`src/rtl/multicycle_controller.sv`:
```
// Sequencing FSM for the multicycle RV32I core: drives datapath selects and strobes, counts retired instructions.
// Optional ILLEGAL_TRAP_EN macro: unrecognised opcodes park the FSM in a sticky TRAP state.
module multicycle_controller #(
  parameter int INSTRET_W = 32
) (
  input  logic                 clk,
  input  logic                 rst,
  input  logic [6:0]           opcode,
  input  logic                 zero,
  input  logic                 mem_ready,
  output logic                 pc_write,
  output logic                 ir_write,
  output logic                 adr_src,
  output logic                 mem_write,
  output logic                 reg_write,
  output logic [1:0]           result_src,
  output logic [1:0]           alu_src_a,
  output logic [1:0]           alu_src_b,
  output logic [1:0]           alu_op,
  output logic [2:0]           imm_src,
  output logic [3:0]           state_o,
  output logic [INSTRET_W-1:0] instret,
  output logic                 illegal_instr
);

  localparam logic [6:0] OP_LW   = 7'b0000011;
  localparam logic [6:0] OP_SW   = 7'b0100011;
  localparam logic [6:0] OP_R    = 7'b0110011;
  localparam logic [6:0] OP_I    = 7'b0010011;
  localparam logic [6:0] OP_JAL  = 7'b1101111;
  localparam logic [6:0] OP_BEQ  = 7'b1100011;

  typedef enum logic [3:0] {
    S_FETCH    = 4'd0,
    S_DECODE   = 4'd1,
    S_MEMADR   = 4'd2,
    S_MEMREAD  = 4'd3,
    S_MEMWB    = 4'd4,
    S_MEMWRITE = 4'd5,
    S_EXECUTER = 4'd6,
    S_EXECUTEI = 4'd7,
    S_ALUWB    = 4'd8,
    S_JAL      = 4'd9,
`ifdef ILLEGAL_TRAP_EN
    S_BEQ      = 4'd10,
    S_TRAP     = 4'd11
`else
    S_BEQ      = 4'd10
`endif
  } state_t;

  state_t               state_q, state_d;
  logic [INSTRET_W-1:0] instret_q, instret_d;
  logic                 pc_write_raw, ir_write_raw, mem_write_raw, reg_write_raw;

  always_comb begin
    state_d   = state_q;
    instret_d = instret_q;
    case (state_q)
      S_FETCH:    if (mem_ready) state_d = S_DECODE;
      S_DECODE: begin
        case (opcode)
          OP_LW, OP_SW: state_d = S_MEMADR;
          OP_R:         state_d = S_EXECUTER;
          OP_I:         state_d = S_EXECUTEI;
          OP_JAL:       state_d = S_JAL;
          OP_BEQ:       state_d = S_BEQ;
`ifdef ILLEGAL_TRAP_EN
          default:      state_d = S_TRAP;
`else
          default:      state_d = S_FETCH;
`endif
        endcase
      end
      S_MEMADR:   state_d = (opcode == OP_SW) ? S_MEMWRITE : S_MEMREAD;
      S_MEMREAD:  if (mem_ready) state_d = S_MEMWB;
      S_MEMWRITE: if (mem_ready) state_d = S_FETCH;
      S_EXECUTER, S_EXECUTEI, S_JAL: state_d = S_ALUWB;
      S_MEMWB, S_ALUWB, S_BEQ:       state_d = S_FETCH;
      default:    state_d = state_q;
    endcase
    // Retirement is tied to the edge that leaves the instruction's final state.
    if (state_q == S_MEMWB || state_q == S_ALUWB || state_q == S_BEQ ||
        (state_q == S_MEMWRITE && mem_ready))
      instret_d = instret_q + INSTRET_W'(1);
  end

  always_ff @(posedge clk or posedge rst) begin
    if (rst) begin
      state_q   <= S_FETCH;
      instret_q <= '0;
    end else begin
      state_q   <= state_d;
      instret_q <= instret_d;
    end
  end

  always_comb begin
    pc_write_raw  = 1'b0;
    ir_write_raw  = 1'b0;
    mem_write_raw = 1'b0;
    reg_write_raw = 1'b0;
    adr_src       = 1'b0;
    result_src    = 2'b00;
    alu_src_a     = 2'b00;
    alu_src_b     = 2'b00;
    alu_op        = 2'b00;
    case (state_q)
      S_FETCH: begin
        alu_src_b    = 2'b10;
        result_src   = 2'b10;
        ir_write_raw = mem_ready;
        pc_write_raw = mem_ready;
      end
      S_DECODE: begin
        alu_src_a = 2'b01;
        alu_src_b = 2'b01;
      end
      S_MEMADR: begin
        alu_src_a = 2'b10;
        alu_src_b = 2'b01;
      end
      S_MEMREAD: adr_src = 1'b1;
      S_MEMWB: begin
        result_src    = 2'b01;
        reg_write_raw = 1'b1;
      end
      S_MEMWRITE: begin
        adr_src       = 1'b1;
        mem_write_raw = 1'b1;
      end
      S_EXECUTER: begin
        alu_src_a = 2'b10;
        alu_op    = 2'b10;
      end
      S_EXECUTEI: begin
        alu_src_a = 2'b10;
        alu_src_b = 2'b01;
        alu_op    = 2'b10;
      end
      S_ALUWB: reg_write_raw = 1'b1;
      S_JAL: begin
        alu_src_a    = 2'b01;
        alu_src_b    = 2'b10;
        pc_write_raw = 1'b1;
      end
      S_BEQ: begin
        alu_src_a    = 2'b10;
        alu_op       = 2'b01;
        pc_write_raw = zero;
      end
      default: ;
    endcase
  end

  always_comb begin
    case (opcode)
      OP_SW:   imm_src = 3'b001;
      OP_BEQ:  imm_src = 3'b010;
      OP_JAL:  imm_src = 3'b011;
      default: imm_src = 3'b000;
    endcase
  end

  // Strobes are suppressed for the whole reset pulse, not just until the next edge.
  assign pc_write  = pc_write_raw  & ~rst;
  assign ir_write  = ir_write_raw  & ~rst;
  assign mem_write = mem_write_raw & ~rst;
  assign reg_write = reg_write_raw & ~rst;
  assign state_o   = state_q;
  assign instret   = instret_q;
`ifdef ILLEGAL_TRAP_EN
  assign illegal_instr = (state_q == S_TRAP);
`else
  assign illegal_instr = 1'b0;
`endif

endmodule

```
`config.mk`:
```
export PLATFORM = asap7
export DESIGN_NAME = multicycle_controller
export DESIGN_NICKNAME = d
export VERILOG_FILES = /design/src/rtl/multicycle_controller.sv
export SDC_FILE = /design/constraint.sdc
export NUM_CORES = 1
export LEC_CHECK = 0
export BUFFER_PORTS_ARGS = -buffer_cell BUFx2_ASAP7_75t_R
export CAP_MARGIN = 20
export CORE_AREA = 2.5 2.5 10.3 10.5
export CORNER = BC
export CTS_BUF_LIST = BUFx16f_ASAP7_75t_R
export CTS_CLUSTER_SIZE = 30
export DETAILED_ROUTE_END_ITERATION = 7
export DIE_AREA = 0 0 12.8 13
export GPL_TIMING_DRIVEN = 0
export PLACE_DENSITY = 0.84
export SYNTH_ARGS = -nofsm -noshare
export SYNTH_HDL_FRONTEND = slang
export SYNTH_SLANG_ARGS = --single-unit
export TNS_END_PERCENT = 50
```
`constraint.sdc`:
```
# times in ps, capacitances in fF
create_clock -name clk -period 430 [get_ports clk]
set_input_delay 21.5 -clock clk [delete_from_list [all_inputs] [get_ports clk]]
set_output_delay 21.5 -clock clk [all_outputs]
set_load 1 [all_outputs]
```
# --- Word level (Yosys, flattened, before mapping) ---
# Cells that the tools add are included.
# Widths: inputs -> output; s select.
totals:
  rom_bits: 0
  latchBits: 0
  mem_count: 0
  out_inout_bits: 53
  ram_bits: 0
  regBits: 36
op_classes:
  div: 0
  shift: 0
  magnitude_cmp: 0
  addsub: 1
  n_reduce_logical: 17
  mux: 16
  multipliers: 0
  n_bitwise: 5
  n_eq_ne: 19
op_table:
  columns: ["operator", "count"]
  rows:
  - ["$add 32x1->32 const B", 1]
  - ["$pmux 4 s7", 1]
  - ["$pmux 4 s5", 1]
  - ["$eq 4x3->1 const B", 4]
  - ["$pmux 2 s2", 4]
  - ["$eq 7x6->1 const B", 2]
  - ["$eq 7x7->1 const B", 2]
  - ["$eq 4x4->1 const B", 3]
  - ["$mux 4", 3]
  - ["$reduce_or 2->1", 6]
  - ["$reduce_or 3->1", 3]
  - ["$eq 4x2->1 const B", 2]
  - ["$eq 7x2->1 const B", 1]
  - ["$eq 7x5->1 const B", 1]
  - ["$reduce_bool 7->1", 1]
  - ["$ne 2x2->1 const B", 3]
  - ["$pmux 2 s3", 1]
  - ["$and 1x1->1", 4]
  - ["$eq 4x1->1 const B", 1]
  - ["$logic_not 4->1", 1]
  - ["$mux 1", 4]
  - ["$reduce_and 4->1", 1]
  - ["$reduce_or 4->1", 1]
  - ["$logic_or 1x1->1", 3]
  - ["4 further kinds", 4]

# --- Depth between registers and ports, before layout ---
# Gate-level depths: netlist (run 1).
logic_depth:
  depth_word: 4
  depth_mapped: 7
  mapped_depth_nobuf: 5

# --- Worst setup path before layout (run 1) ---
# Ideal clock, no wire load.
synth_path:
  kind: "reg-to-reg"
  startpoint: "register instret_q[6], in the netlist instret[6]"
  endpoint: "register instret_q[20], in the netlist instret[20]"
  arrival_ps: 192.6
  path_stages_with_launch: 7
  path_buffers: 1
  setup_time_ps: 15.3
  path_slack_ps: 222.1
  path_cell_list: "DFFASRHQNx1 -> OR4x1 -> OR4x1 -> AO21x1 -> BUFx3 -> OR4x1 -> XNOR2x1"
synth_between:
  elab_chain_len: 1
synth_rtl:
  columns: ["item", "line_no", "source"]
  rows:
  - ["start, declared", "53", "logic [INSTRET_W-1:0] instret_q, instret_d;"]
  - ["start signal, assigned", "94", "instret_q <= instret_d;"]
  - ["$add 32x1->32", "85", "instret_d = instret_q + INSTRET_W'(1);"]
# Every way passes these cells.
# A chain may end at the register's enable or synchronous reset.

# --- Final worst setup path (run 1) ---
# Same ends and word-level chain as after synthesis.

==> results of run 1 <==
[cell usage after synthesis (4+ instances only)]
master,instances
OR5x1_ASAP7_75t_R,11
AND4x1_ASAP7_75t_R,6
NOR2x1_ASAP7_75t_R,8
INVx1_ASAP7_75t_R,40
NAND2x1_ASAP7_75t_R,4
OR3x1_ASAP7_75t_R,9
OA21x2_ASAP7_75t_R,8
XNOR2x1_ASAP7_75t_R,12
DFFASRHQNx1_ASAP7_75t_R,36
OR2x2_ASAP7_75t_R,6
AND3x1_ASAP7_75t_R,7
AO21x1_ASAP7_75t_R,11
BUFx2_ASAP7_75t_R,9
AND2x2_ASAP7_75t_R,7
OR4x1_ASAP7_75t_R,23
XNOR2x2_ASAP7_75t_R,16
OAI21x1_ASAP7_75t_R,4
[final cells by class]
cell class	count	share of cell area, %
Sequential cell	36	31.08
Buffer	12	2.357
Timing Repair Buffer	64	11.35
Inverter	42	4.250
Clock buffer	5	3.652
Clock inverter	2	0.2656
Multi-Input combinational cell	149	39.54
Tie cell	38	3.785
Tap cell	56	3.718
[worst max-delay path: stages (launching register included)]
cell,delay [ps]
DFFASRHQNx1_ASAP7_75t_R,56
OR4x1_ASAP7_75t_R,44
OR4x1_ASAP7_75t_R,29
AO21x1_ASAP7_75t_R,16
BUFx3_ASAP7_75t_R,18
OR4x1_ASAP7_75t_R,32
XNOR2x1_ASAP7_75t_R,10
[flip-flops by register name, indices dropped and copies added, names as in the netlist]
signal and cells:
instret 32, state_o 4
[worst max path at each step]
stage / start / endpoint / slack [ps] / cells after the start
after floorplan: instret[6]$_DFFE_PP0P_ / instret[20]$_DFFE_PP0P_ / 222 / 6
after global placement: rst / pc_write / 204 / 5
after detailed placement: instret[6]$_DFFE_PP0P_ / instret[20]$_DFFE_PP0P_ / 210 / 6
after CTS: instret[6]$_DFFE_PP0P_ / instret[20]$_DFFE_PP0P_ / 208 / 6
after global routing: instret[6]$_DFFE_PP0P_ / instret[20]$_DFFE_PP0P_ / 203 / 6
final: instret[6]$_DFFE_PP0P_ / instret[20]$_DFFE_PP0P_ / 207 / 6
[metrics by stage]
step                      cell area [um^2]  worst slack [ps]  instances  hold slack [ps]
after CTS                            43.92             207.8        404            7.584
after global placement               41.66             204.1        394            41.63
after floorplan                      35.58             222.1        277            42.35
final                                43.92             207.2        404            7.914
after detailed placement             42.12             210.5        396            30.66
after global routing                 43.92             202.5        404            8.643
[power groups by stage]
stage	sequential (mW)	clock [mW]	combinational [mW]
floorplan	0.159	0	0.178
global placement	0.162	0	0.233
detailed placement	0.162	0	0.237
CTS	0.161	0.160	0.238
global route	0.162	0.165	0.250
finish	0.160	0.160	0.237
[per-layer routing]
metal / share of wire, % / GRT usage (%)
M5: 4.8 / 1.529
M4: 16 / 3.813
M7: 0 / 0
M2: 30 / 10.80
M6: 0 / 0
M3: 49 / 11.11
[cell families (layout without fill, tap and decap cells)]
logic type / after synthesis / after routing / share of synthesized area, %
compound gates: 34 / 34 / 11.79
xor+xnor: 30 / 30 / 14.67
buf+inv: 54 / 125 / 8.533
flops: 36 / 36 / 40.14
other cells: 2 / 38 / 0.2573
simple gates: 85 / 85 / 24.61
==> results.txt, run 1 <==
The die covers 166.4 um^2. The worst setup path is launched from a flip-flop. The switching part of the total came out at between 30% and 40%. The maximum number of pins on one net before global-route repair came out at 19. The wire length on M3 came out at 376 um. The clock skew after layout came out at 1.614 ps. Max-cap violations in this run came to 0. The die is between 10 and 15 um wide.

The detailed router finished its first iteration with 69 violations. In this run the worst hold path is classified as in -> async. The fraction of the cycle the final worst path needs came out at approximately half. In this run the clock root is driven by a BUFx16f_ASAP7_75t_R. The congestion estimate from routability-driven global placement came to 0.5393. The boundary pin count is 64. The detailed-routing wirelength on M2 is between 200 and 250 um. The total number of vias is around 2,600. After detailed routing, the average wire length per cell comes to 1.894 um. The share of total power in the clock network is ~29%.

The share of total power dissipated in combinational logic is a little over two fifths. The required time reported for the critical path endpoint is between 400 and 500 ps. The CTS sink count came out at 36. The first-pass GRT wire length came out at 1200 um.

TritonCTS built the clock tree. The sequential share of power is approximately 29%. The final hold violation count is 0. The final design utilization came out at between 70% and 80%. Static timing analysis puts the maximum clock frequency at approximately 4.5 GHz. The vertical die dimension is roughly 13 um. The quantity of hold-fixing buffers added after cts came out at 1. The HPWL reported at the end of detailed placement came out at a little over 600 um. The number of max-slew violations in the final report came out at 0. In this run the critical register-to-register path is captured at instret[20]$_DFFE_PP0P_.

From synthesis to final layout, the design area changed by 29.16%. The part of the Yosys area used for sequential elements came out at 40.14%. Dividing total power by cell area gives a power density of roughly 13,000 nW/um^2. The post-detailed-route count of antenna-violating nets is 0. The most used flip-flop cell after synthesis is DFFASRHQNx1_ASAP7_75t_R. The portion of synthesized cell area occupied by the leading cell type is around two fifths.

The number of endpoints failing setup at the final stage is 0. In this run the deepest clock path goes through 2 buffers. The slew at the pin with the worst max-slew slack is around 44 ps. Counting flops and latches in the post-synthesis netlist gives 36. The static leakage power is approximately 26 nW. The largest driver fanout on the critical path is 8. The final total negative setup slack is 0 ps.

The largest total area in the synthesized netlist belongs to DFFASRHQNx1_ASAP7_75t_R. Setup repair after global routing left no endpoint under its margin. The number of fill cells came out at between 300 and 400. STA classifies the critical path endpoint as a flip-flop. The setup fix buffers added after clock tree synthesis came out at 0.

Data on the critical path arrives at its endpoint at between 200 and 250 ps. The total length of routed M4 wires came out at roughly 120 um. The number of core rows is 28.

Yosys attributes the largest share of cell area to DFFASRHQNx1_ASAP7_75t_R, XNOR2x2_ASAP7_75t_R, OR4x1_ASAP7_75t_R. The global-route total usage across every layer came out at roughly 5.6%. Cell internal power was estimated by the tool at about 0.36 mW.

The minimum clock period came out at 222.9 ps. The number of nets in the finished design came out at roughly 360. The kind of critical path is reg -> reg. The number of global-route vias before repair is approximately 2,400.

The cell area that synthesis handed to floorplanning was ~34 um^2. The leading cell type in the layout, fill and taps excluded is BUFx2_ASAP7_75t_R. The area of the placeable core is ~58 um^2.

The worst register-to-register path begins at instret[6]$_DFFE_PP0P_. The initial cell density of the core is between 50% and 60%. The number of H-tree levels came out at 2. The detailed-routing iteration count for the pre-antenna-repair pass came out at 2. The number of input and output port buffers inserted is 61.

The proportion of register bits with asynchronous set or reset after synthesis came out at 100.0%. The count of distinct cell types in the synthesized netlist came out at 35. The final layout contains routed wiring with a total length of between 700 and 800 um. The final routed DRC violation total is 0. For this run, the number of Yosys warnings is 1. The switching power of the nets is just under 0.2 mW.

The overall overflow remaining after global route came out at 0. The setup slack on the worst flop-to-flop path came out at about 210 ps. The proportion of layout cells with a drive suffix above 1 is 37.93%. The number of cells on the worst reg-to-reg path is 6.

In the final layout, the multi-input gates occupy about 17 um^2. The number of CTS-inserted buffers came out at 5. After technology mapping, the gate count stands at 241.

The later-pin clock latency in the skew report came out at 31 ps. The maximum ir drop on the vdd rail is 3.778 mV. Clock-pin slew was measured on the worst setup and hold paths at 8 ps. 0 antenna diodes ended up in the layout. Once the clock tree was built, the resizer swapped 0 gates to a different size. The via density per instance came out at ~6.5.

The worst pin sits at a relative slew slack of a little under nine tenths. The top cell types in the final layout, fill and taps aside, are BUFx2_ASAP7_75t_R, INVx1_ASAP7_75t_R, DFFASRHQNx1_ASAP7_75t_R, TIEHIx1_ASAP7_75t_R, OR4x1_ASAP7_75t_R. Registers take ~14 um^2. The total chip power came out at 0.5570 mW. The run finished with clean final reports. The mean cell area of the mapped netlist came out at 0.1411 um^2.
No activity file was read; power rests on OpenSTA's default activity.
==> run 2, diff against run 1 <==
--- a/config.mk
+++ b/config.mk
@@ -7,14 +7,14 @@
 export LEC_CHECK = 0
 export BUFFER_PORTS_ARGS = -buffer_cell BUFx2_ASAP7_75t_R
 export CAP_MARGIN = 20
-export CORE_AREA = 2.5 2.5 10.3 10.5
+export CORE_AREA = 2.5 2.5 11 11.2
 export CORNER = BC
 export CTS_BUF_LIST = BUFx16f_ASAP7_75t_R
 export CTS_CLUSTER_SIZE = 30
 export DETAILED_ROUTE_END_ITERATION = 7
-export DIE_AREA = 0 0 12.8 13
+export DIE_AREA = 0 0 13.5 13.7
 export GPL_TIMING_DRIVEN = 0
-export PLACE_DENSITY = 0.84
+export PLACE_DENSITY = 0.76
 export SYNTH_ARGS = -nofsm -noshare
 export SYNTH_HDL_FRONTEND = slang
 export SYNTH_SLANG_ARGS = --single-unit
==> constraint.sdc (replaced) <==
# times in ps, capacitances in fF
create_clock -name clk -period 200 [get_ports clk]
set_input_delay 10 -clock clk [delete_from_list [all_inputs] [get_ports clk]]
set_output_delay 10 -clock clk [all_outputs]
set_load 1 [all_outputs]
==> run 2 against run 1 <==
Worst setup slack got worse by 210 ps. Largest power group unchanged. Clock-buffer cell count did not move. Clock power rose by 110%. Fmax rose by 9.8%. Power rose by 120%. Sequential cell count did not move. Global-route usage fell by 0.21 points. Sequential power rose by 110%. Highest routed layer unchanged. Clock skew rose by 1.5 ps. The run now ends with negative setup slack unresolved.
==> results.txt, run 2 (synthesis results as in run 1) <==
At the worst endpoint, the required time is 216 ps. For this design the total switching power over the nets is about 0.43 mW. The post-route worst hold slack came out at roughly 0.28 ps.

Counting I/O delays and the setup requirement, the final critical path takes ~200 ps. The tree is rooted in a BUFx16f_ASAP7_75t_R. Net switching is between 30% and 40% of the power. The class of the tightest hold or removal check is in -> async. In the routed design, unresolved DRC markers number 0. The run finished, with violations left. The worst setup path is captured at a flip-flop. The number of core rows is 31. The area of the placeable core came out at approximately 70 um^2.

After detailed routing, the average wire length per cell comes to 1.872 um. The die covers ~180 um^2. The final setup slack of the worst path came out at -2.923 ps.

In this run the remaining antenna-violating nets after routing total 0. The fraction of the cycle the final worst path needs is 101.5%. The final hold violation count was 0.

The routability congestion estimate from global placement is 0.5495. The proportion of layout cells with a drive suffix above 1 came out at a little over two fifths. The cell that appears most often on the critical path is BUFx6f_ASAP7_75t_R. The initial cell density of the core came out at around half. The maximum ir drop on the vdd rail is about 11 mV.

The static leakage power came out at 29.78 nW. The number of max-slew violations in the final report came to 0. The worst setup path is launched from a flip-flop.

The number of H-tree levels came out at 2. Adding up every negative setup slack in the final design gives -9.145 ps. The cell-internal power is between 0.8 and 0.9 mW. Clock-pin slew was measured on the worst setup and hold paths at 8 ps.

From synthesis to final layout, the design area changed by 37.22%. The share of total power in combinational logic is around 46%. The share of total power in the clock network came out at between 20 and 30%.

The library cell used most frequently in the layout, excluding fill and tap cells, is BUFx2_ASAP7_75t_R. The HPWL reported at the end of detailed placement is between 600 and 700 um. The boundary pin count came out at 64.

The detailed-routing iteration count for the pre-antenna-repair pass came out at 2. The critical path contains buffers and inverters numbering 2 combined. At the pin with the least slew margin, the transition time is just over 50 ps. The largest individual stage delay along the critical path comes from the cell DFFASRHQNx1_ASAP7_75t_R. The routed wire length is around 820 um. The clock skew after layout is 3.099 ps. In this run, CTS created clock tree buffers numbering 5.

The number of input and output port buffers inserted is approximately 60. The vertical die dimension is around 14 um. Walking the worst path, the cells encountered are BUFx6f -> NOR2x2 -> OR4x2 -> AO211x2 -> BUFx6f -> OR5x1 -> XNOR2x1.

The final reports fail on negative setup slack. Data arrives at the worst endpoint at between 200 and 250 ps. The maximum clock frequency is roughly 4.9 GHz. The delay contributed by the slowest stage of the critical path came out at just over 40 ps. The remaining max-slew budget at the tightest pin is a little over four fifths. The number of design-rule violations left by the first detailed-router iteration came out at 66. The number of endpoints failing setup at the final stage is 8.

The number of nets in the finished design is around 390. The later-pin clock latency in the skew report is 32 ps. The register with the most flip-flops in the layout has 32 of them. The largest driver fanout on the critical path is 5. The number of global-route vias before repair came out at 2,510. The top cell types in the final layout, fill and taps aside, are BUFx2_ASAP7_75t_R, INVx1_ASAP7_75t_R, DFFASRHQNx1_ASAP7_75t_R, TIEHIx1_ASAP7_75t_R, BUFx3_ASAP7_75t_R. Entering global routing, the biggest net connects 18 pins. The finished layout holds 439 standard cells, fillers aside.

For this block, the via count after detailed routing is 2,721. The instance count after placement with tap cells included came out at 402. The max-cap violation count is 0. The pre-CTS setup slack came out at -19.47 ps. Of the total power, registers draw 26.9%.

On the critical path the largest part of the delay comes from simple AND/OR/NAND/NOR gates. The kind of critical path is reg -> reg. The overall overflow remaining after global route is 0. The floorplan die width came out at ~14 um. The first global-routing pass estimated 1296 um of wire. Setup repair after global routing could not meet its margin everywhere. In the global route stage, overall resource usage came out at between 5 and 6%. The number of antenna diodes in the final layout is 0. The CTS tree is done. In this run the power density over the cells is about 27,000 nW/um^2. The CTS sink count is 36. The design draws 1.248 mW. The maximum buffer depth of the clock tree came out at 2. Using the TritonRoute via totals, the vias-per-cell ratio works out to approximately 6.2.
run 2: changes by cell type in the layout (fill, tap and decap cells not counted), sizes merged:
cell / change
INV: +1
BUF: +28
run 2: layout make-up:
cell class	instances	area, um^2
fillers	407	23.85
multi-input cells	149	17.42
flip-flops and latches	36	13.65
repair buffers	92	7.363
inverters	42	1.881
well taps	62	1.808
tie cells	38	1.662
clock buffers	5	1.604
plain buffers	12	1.123
clock inverters	3	0.1458
run 2: per-stage QoR:
stage,utilization (%),cell area [um^2]
after CTS,65.47,46.16
after global routing,66.17,46.66
after floorplan,-,35.58
after detailed placement,59.90,42.24
final,66.17,46.66
after global placement,59.33,41.83
run 2: worst paths after layout:
path                                         startpoint                       to  slack, ps  cells after the start
worst max-delay path             state_o[0]$_DFFE_PP0P_  instret[21]$_DFFE_PP0P_         -3                      7
worst min-delay path                                rst   state_o[0]$_DFFE_PP0P_        0.3                      3
worst max register to register   state_o[0]$_DFFE_PP0P_  instret[21]$_DFFE_PP0P_         -3                      7
worst min register to register  instret[31]$_DFFE_PP0P_  instret[31]$_DFFE_PP0P_         42                      2
max in group asynchronous                           rst  instret[28]$_DFFE_PP0P_        131                      5
min in group clk                              opcode[1]   state_o[1]$_DFFE_PP0P_         20                      4
run 2: metal layers:
metal | vias up | track usage, % | routed length, um
M7 | - | 0 | 0
M3 | 193 | 11.38 | 424
M1 | 1041 | - | -
M6 | 0 | 0 | 0
M4 | 39 | 2.890 | 114
M5 | 0 | 1.513 | 28
M2 | 1448 | 10.29 | 254
run 2: tightest hold or removal path: stages:
cell	delay [ps]
BUFx2_ASAP7_75t_R	10
BUFx2_ASAP7_75t_R	12
INVx1_ASAP7_75t_R	20
run 2: timing repair:
item,CTS,global route
setup endpoints to repair,25,20
setup buffers,22,5
gates cloned,1,0
pin swaps,13,5
hold endpoints to repair,3,0
hold buffers,1,0
gates resized for setup,4,1
run 2: power groups by stage:
stage	sequential (mW)	combinational [mW]	clock, mW
after detailed placement	0.349	0.511	0
after CTS	0.335	0.568	0.346
after global placement	0.349	0.503	0
final	0.335	0.570	0.343
after global routing	0.338	0.601	0.356
after floorplan	0.342	0.382	0
==> run 3, diff against run 2 <==
--- a/config.mk
+++ b/config.mk
@@ -5,16 +5,17 @@
 export SDC_FILE = /design/constraint.sdc
 export NUM_CORES = 1
 export LEC_CHECK = 0
+export ABC_AREA = 1
 export BUFFER_PORTS_ARGS = -buffer_cell BUFx2_ASAP7_75t_R
 export CAP_MARGIN = 20
-export CORE_AREA = 2.5 2.5 11 11.2
+export CORE_AREA = 2.5 2.5 11.8 12
 export CORNER = BC
 export CTS_BUF_LIST = BUFx16f_ASAP7_75t_R
 export CTS_CLUSTER_SIZE = 30
 export DETAILED_ROUTE_END_ITERATION = 7
-export DIE_AREA = 0 0 13.5 13.7
+export DIE_AREA = 0 0 14.3 14.5
 export GPL_TIMING_DRIVEN = 0
-export PLACE_DENSITY = 0.76
+export PLACE_DENSITY = 0.88
 export SYNTH_ARGS = -nofsm -noshare
 export SYNTH_HDL_FRONTEND = slang
 export SYNTH_SLANG_ARGS = --single-unit
==> run 3 against run 2 <==
The flow now finishes without violations. Power is 8.1% higher. Fmax is 1.7% higher. Sequential share of layout area is 4.6 points lower. Cell count is 23% higher.
==> results.txt, run 3 <==
The flow ran to the end, and the final reports show no timing, DRC or antenna violations. By area the synthesized netlist is led by DFFASRHQNx1_ASAP7_75t_R, NOR2x1_ASAP7_75t_R, NAND2x1_ASAP7_75t_R. Registers are responsible for between 20% and 30% of the overall power. The cell with the most instances after synthesis is NOR2x1_ASAP7_75t_R. The number of H-tree levels came out at 2. The number of core rows is 34. The number of endpoints failing setup at the final stage is 0. The boundary pin count came out at between 60 and 70. The pre-CTS setup slack is -15.46 ps. The instance count after placement with tap cells included came out at ~500. The part of the Yosys area used for sequential elements is between 30% and 40%.

The dominant cell type by count on the critical path is BUFx6f_ASAP7_75t_R. The cell family contributing the most delay on the critical path is simple AND/OR/NAND/NOR gates. The max-cap violation count is 0. Wires add up to around 990 um. The count of distinct cell types in the synthesized netlist came out at 28. STA classifies the critical path startpoint as a flip-flop.

The number of CTS-inserted buffers is 5. The signed area change from the synthesized netlist to the final layout came out at 29.86%. The synthesized netlist cell count is about 350. The arrival time of the worst setup path is about 220 ps. The die footprint came out at about 210 um^2. The number of global-route vias before repair came out at roughly 3,100. The cell-internal power came out at around 0.82 mW. The share of total power in combinational logic came out at 51.0%. Entering global routing, the biggest net connects 23 pins.

The commonest cells after synthesis are NOR2x1_ASAP7_75t_R, NAND2x1_ASAP7_75t_R, INVx1_ASAP7_75t_R. The routability congestion estimate from global placement came out at 0.5750. The minimum clock period is around 200 ps. The maximum buffer depth of the clock tree is 2. After synthesis, the share of flip-flops with an asynchronous set or reset is 100.0%. The maximum clock frequency is 5.011 GHz.

The maximum ir drop on the vdd rail is roughly 7.9 mV. The floorplan die width came out at roughly 14 um. The signal on the critical path passes through BUFx6f -> INVx5 -> NAND2x1 -> AOI21x1 -> NOR2x1 -> NAND2x2 -> BUFx6f -> AO21x1 -> AND2x2. The required time reported for the critical path endpoint came out at roughly 220 ps.

The number of nets in the finished design is between 400 and 500. The total number of vias came out at 3,108. The fraction of the cycle the final worst path needs came out at 99.78%. Counting the fill cells in the layout gives 429. The switching part of the total came out at 39.47%.

The slew at the pin with the worst max-slew slack came out at approximately 130 ps. Of all nets on the critical path, the largest fanout is 8. The multi-input gate area in the final layout came out at approximately 25 um^2. After synthesis, the mean cell area works out to between 0.1 and 0.15 um^2.

The CTS sink count is 36. On the critical path, the stage with the largest delay is an instance of DFFASRHQNx1_ASAP7_75t_R. The final setup slack of the worst path is between 0.4 and 0.5 ps. The detailed-routing iteration count for the pre-antenna-repair pass came out at 2. Measured along the y axis, the die boundary spans around 15 um. The post-detailed-route count of antenna-violating nets is 0. The CTS clock-pin slew for the worst setup and hold paths is 8 ps. At the later pin of the worst-skew pair, clock insertion delay measures between 30 and 40 ps. The clock skew after layout came out at about 2.6 ps. The final total negative setup slack came out at 0 ps. The post-layout instance count excluding filler cells is about 540.

In the final layout, the share of cells above drive strength 1 is between 30% and 40%. The CTS tree is done. The total chip power is around 1.3 mW. For this run, the number of Yosys warnings is 1. The final hold violation count is 0. The initial cell density of the core came out at 50.29%. Summed over all instances, the cell type with the most area after synthesis is DFFASRHQNx1_ASAP7_75t_R.

The number of design-rule violations left by the first detailed-router iteration came out at 80. Summed over its instances, the top area cell type makes up ~32% of the synthesized netlist area. The global-route total usage across every layer is between 5 and 6%. Leaving out fill and tap cells, the most frequent cell in the layout is NOR2x1_ASAP7_75t_R.

For this design the total switching power over the nets is between 0.5 and 0.6 mW. The area of the placeable core came out at 84.77 um^2. The antenna diode count came out at 0. The sum of buffers and inverters on the critical path is 3.

Setup repair after global routing could not meet its margin everywhere. The mapped cell area came out at ~43 um^2. The overall overflow remaining after global route is 0. The setup path with the least slack is of type reg -> reg. The number of max-slew violations in the final report came out at 0.

Buffers inserted to repair hold after CTS numbered 0. STA classifies the critical path endpoint as a flip-flop. The most used flip-flop cell after synthesis is DFFASRHQNx1_ASAP7_75t_R. The number of flip-flops in the largest register came out at 32. The remaining max-slew budget at the tightest pin is between 50% and 60%. The first-pass GRT wire length is roughly 1600 um. After detailed routing, the number of remaining DRC violations is 0. The delay contributed by the slowest stage of the critical path is ~42 ps. The HPWL reported at the end of detailed placement came out at 776.4 um. The number of input and output port buffers inserted came out at between 60 and 70.

The static leakage power is ~34 nW. In the layout the commonest cells are NOR2x1_ASAP7_75t_R, BUFx2_ASAP7_75t_R, NAND2x1_ASAP7_75t_R. The power per unit of standard cell area is 24,380 nW/um^2. In this run the worst hold path is classified as in -> reg. Clock tree synthesis selected as its root buffer the cell BUFx16f_ASAP7_75t_R. Synthesis inferred 36 register bits. The average wire per standard cell is about 1.8 um. The share of total power in the clock network came out at between 20% and 30%. In the routed layout, each cell is associated on average with a via count of roughly 5.7. The sequential cells in the finished layout cover a total of between 10 and 15 um^2.
==> run 3: changes by cell type after synthesis, moves of 11 or more <==
cell                 change
NAND2x1_ASAP7_75t_R     +61
OR5x1_ASAP7_75t_R       -11
XNOR2x1_ASAP7_75t_R     -12
INVx1_ASAP7_75t_R       +16
XNOR2x2_ASAP7_75t_R     -15
NOR2x1_ASAP7_75t_R      +62
XOR2x2_ASAP7_75t_R      +17
OR4x1_ASAP7_75t_R       -23
==> run 3: worst min-delay path, cell delays in order <==
cell and delay, ps:
BUFx2_ASAP7_75t_R 12, AOI21x1_ASAP7_75t_R 8, AOI22x1_ASAP7_75t_R 9, NAND2x1_ASAP7_75t_R 6
==> run 3: power groups by stage <==
stage               Sequential [mW]  Clock [mW]  Combinational (mW)
floorplan                     0.308           0               0.445
global placement              0.312           0               0.568
detailed placement            0.312           0               0.575
CTS                           0.311       0.353               0.655
global route                  0.312       0.361               0.722
finish                        0.310       0.352               0.689
==> run 3: repair_timing <==
action                                 CTS  global route
setup endpoints to repair               22            27
gates cloned                             1             0
pin swaps                                7            11
gates resized for setup                 10            11
setup buffers                           14             6
endpoints found under the hold margin    0             0
==> run 3: kinds of logic (layout without fill, tap and decap cells) <==
kind of cell / Yosys count / in the layout / synth area share (%)
flops: 36 / 36 / 32.01
xor+xnor: 23 / 23 / 8.755
compound gates: 34 / 34 / 8.687
buf+inv: 70 / 161 / 9.302
other cells: 2 / 38 / 0.2052
simple gates: 181 / 181 / 41.04
==> run 3: worst paths after layout <==
path | from | endpoint | slack [ps] | cells after the start
setup / recovery | state_o[2]$_DFFE_PP0P_ | instret[4]$_DFFE_PP0P_ | 0.4 | 9
hold / removal | opcode[6] | state_o[1]$_DFFE_PP0P_ | 4 | 4
setup reg to reg | state_o[2]$_DFFE_PP0P_ | instret[4]$_DFFE_PP0P_ | 0.4 | 9
hold reg to reg | instret[16]$_DFFE_PP0P_ | instret[16]$_DFFE_PP0P_ | 49 | 1
max in group asynchronous | rst | instret[27]$_DFFE_PP0P_ | 127 | 3
min in group asynchronous | rst | instret[2]$_DFFE_PP0P_ | 9 | 2
==> run 3: layout make-up <==
| cell class | instances | share of cell area, % |
|---|---|---|
| Clock inverter | 3 | 0.3160 |
| Tie cell | 38 | 3.002 |
| Multi-Input combinational cell | 238 | 45.88 |
| Inverter | 61 | 5.399 |
| Clock buffer | 5 | 2.897 |
| Timing Repair Buffer | 83 | 12.27 |
| Tap cell | 68 | 3.582 |
| Buffer | 9 | 2.002 |
| Sequential cell | 36 | 24.65 |
==> run 3: per-stage QoR <==
stage	hold slack [ps]	util [%]	cell area, um^2
global placement	36.64	59.74	50.64
floorplan	19.11	-	44.21
finish	3.784	65.31	55.36
detailed placement	36.69	60.04	50.90
global route	4.408	65.31	55.36
CTS	2.696	64.41	54.60
==> run 3: per-layer routing <==
| layer | up-vias | track usage (%) | wire length [um] |
|---|---|---|---|
| M1 | 1236 | - | - |
| M2 | 1659 | 10.67 | 328 |
| M3 | 179 | 12.31 | 504 |
| M4 | 34 | 3.423 | 127 |
| M5 | 0 | 1.603 | 30 |
| M6 | 0 | 0 | 0 |
| M7 | - | 0 | 0 |
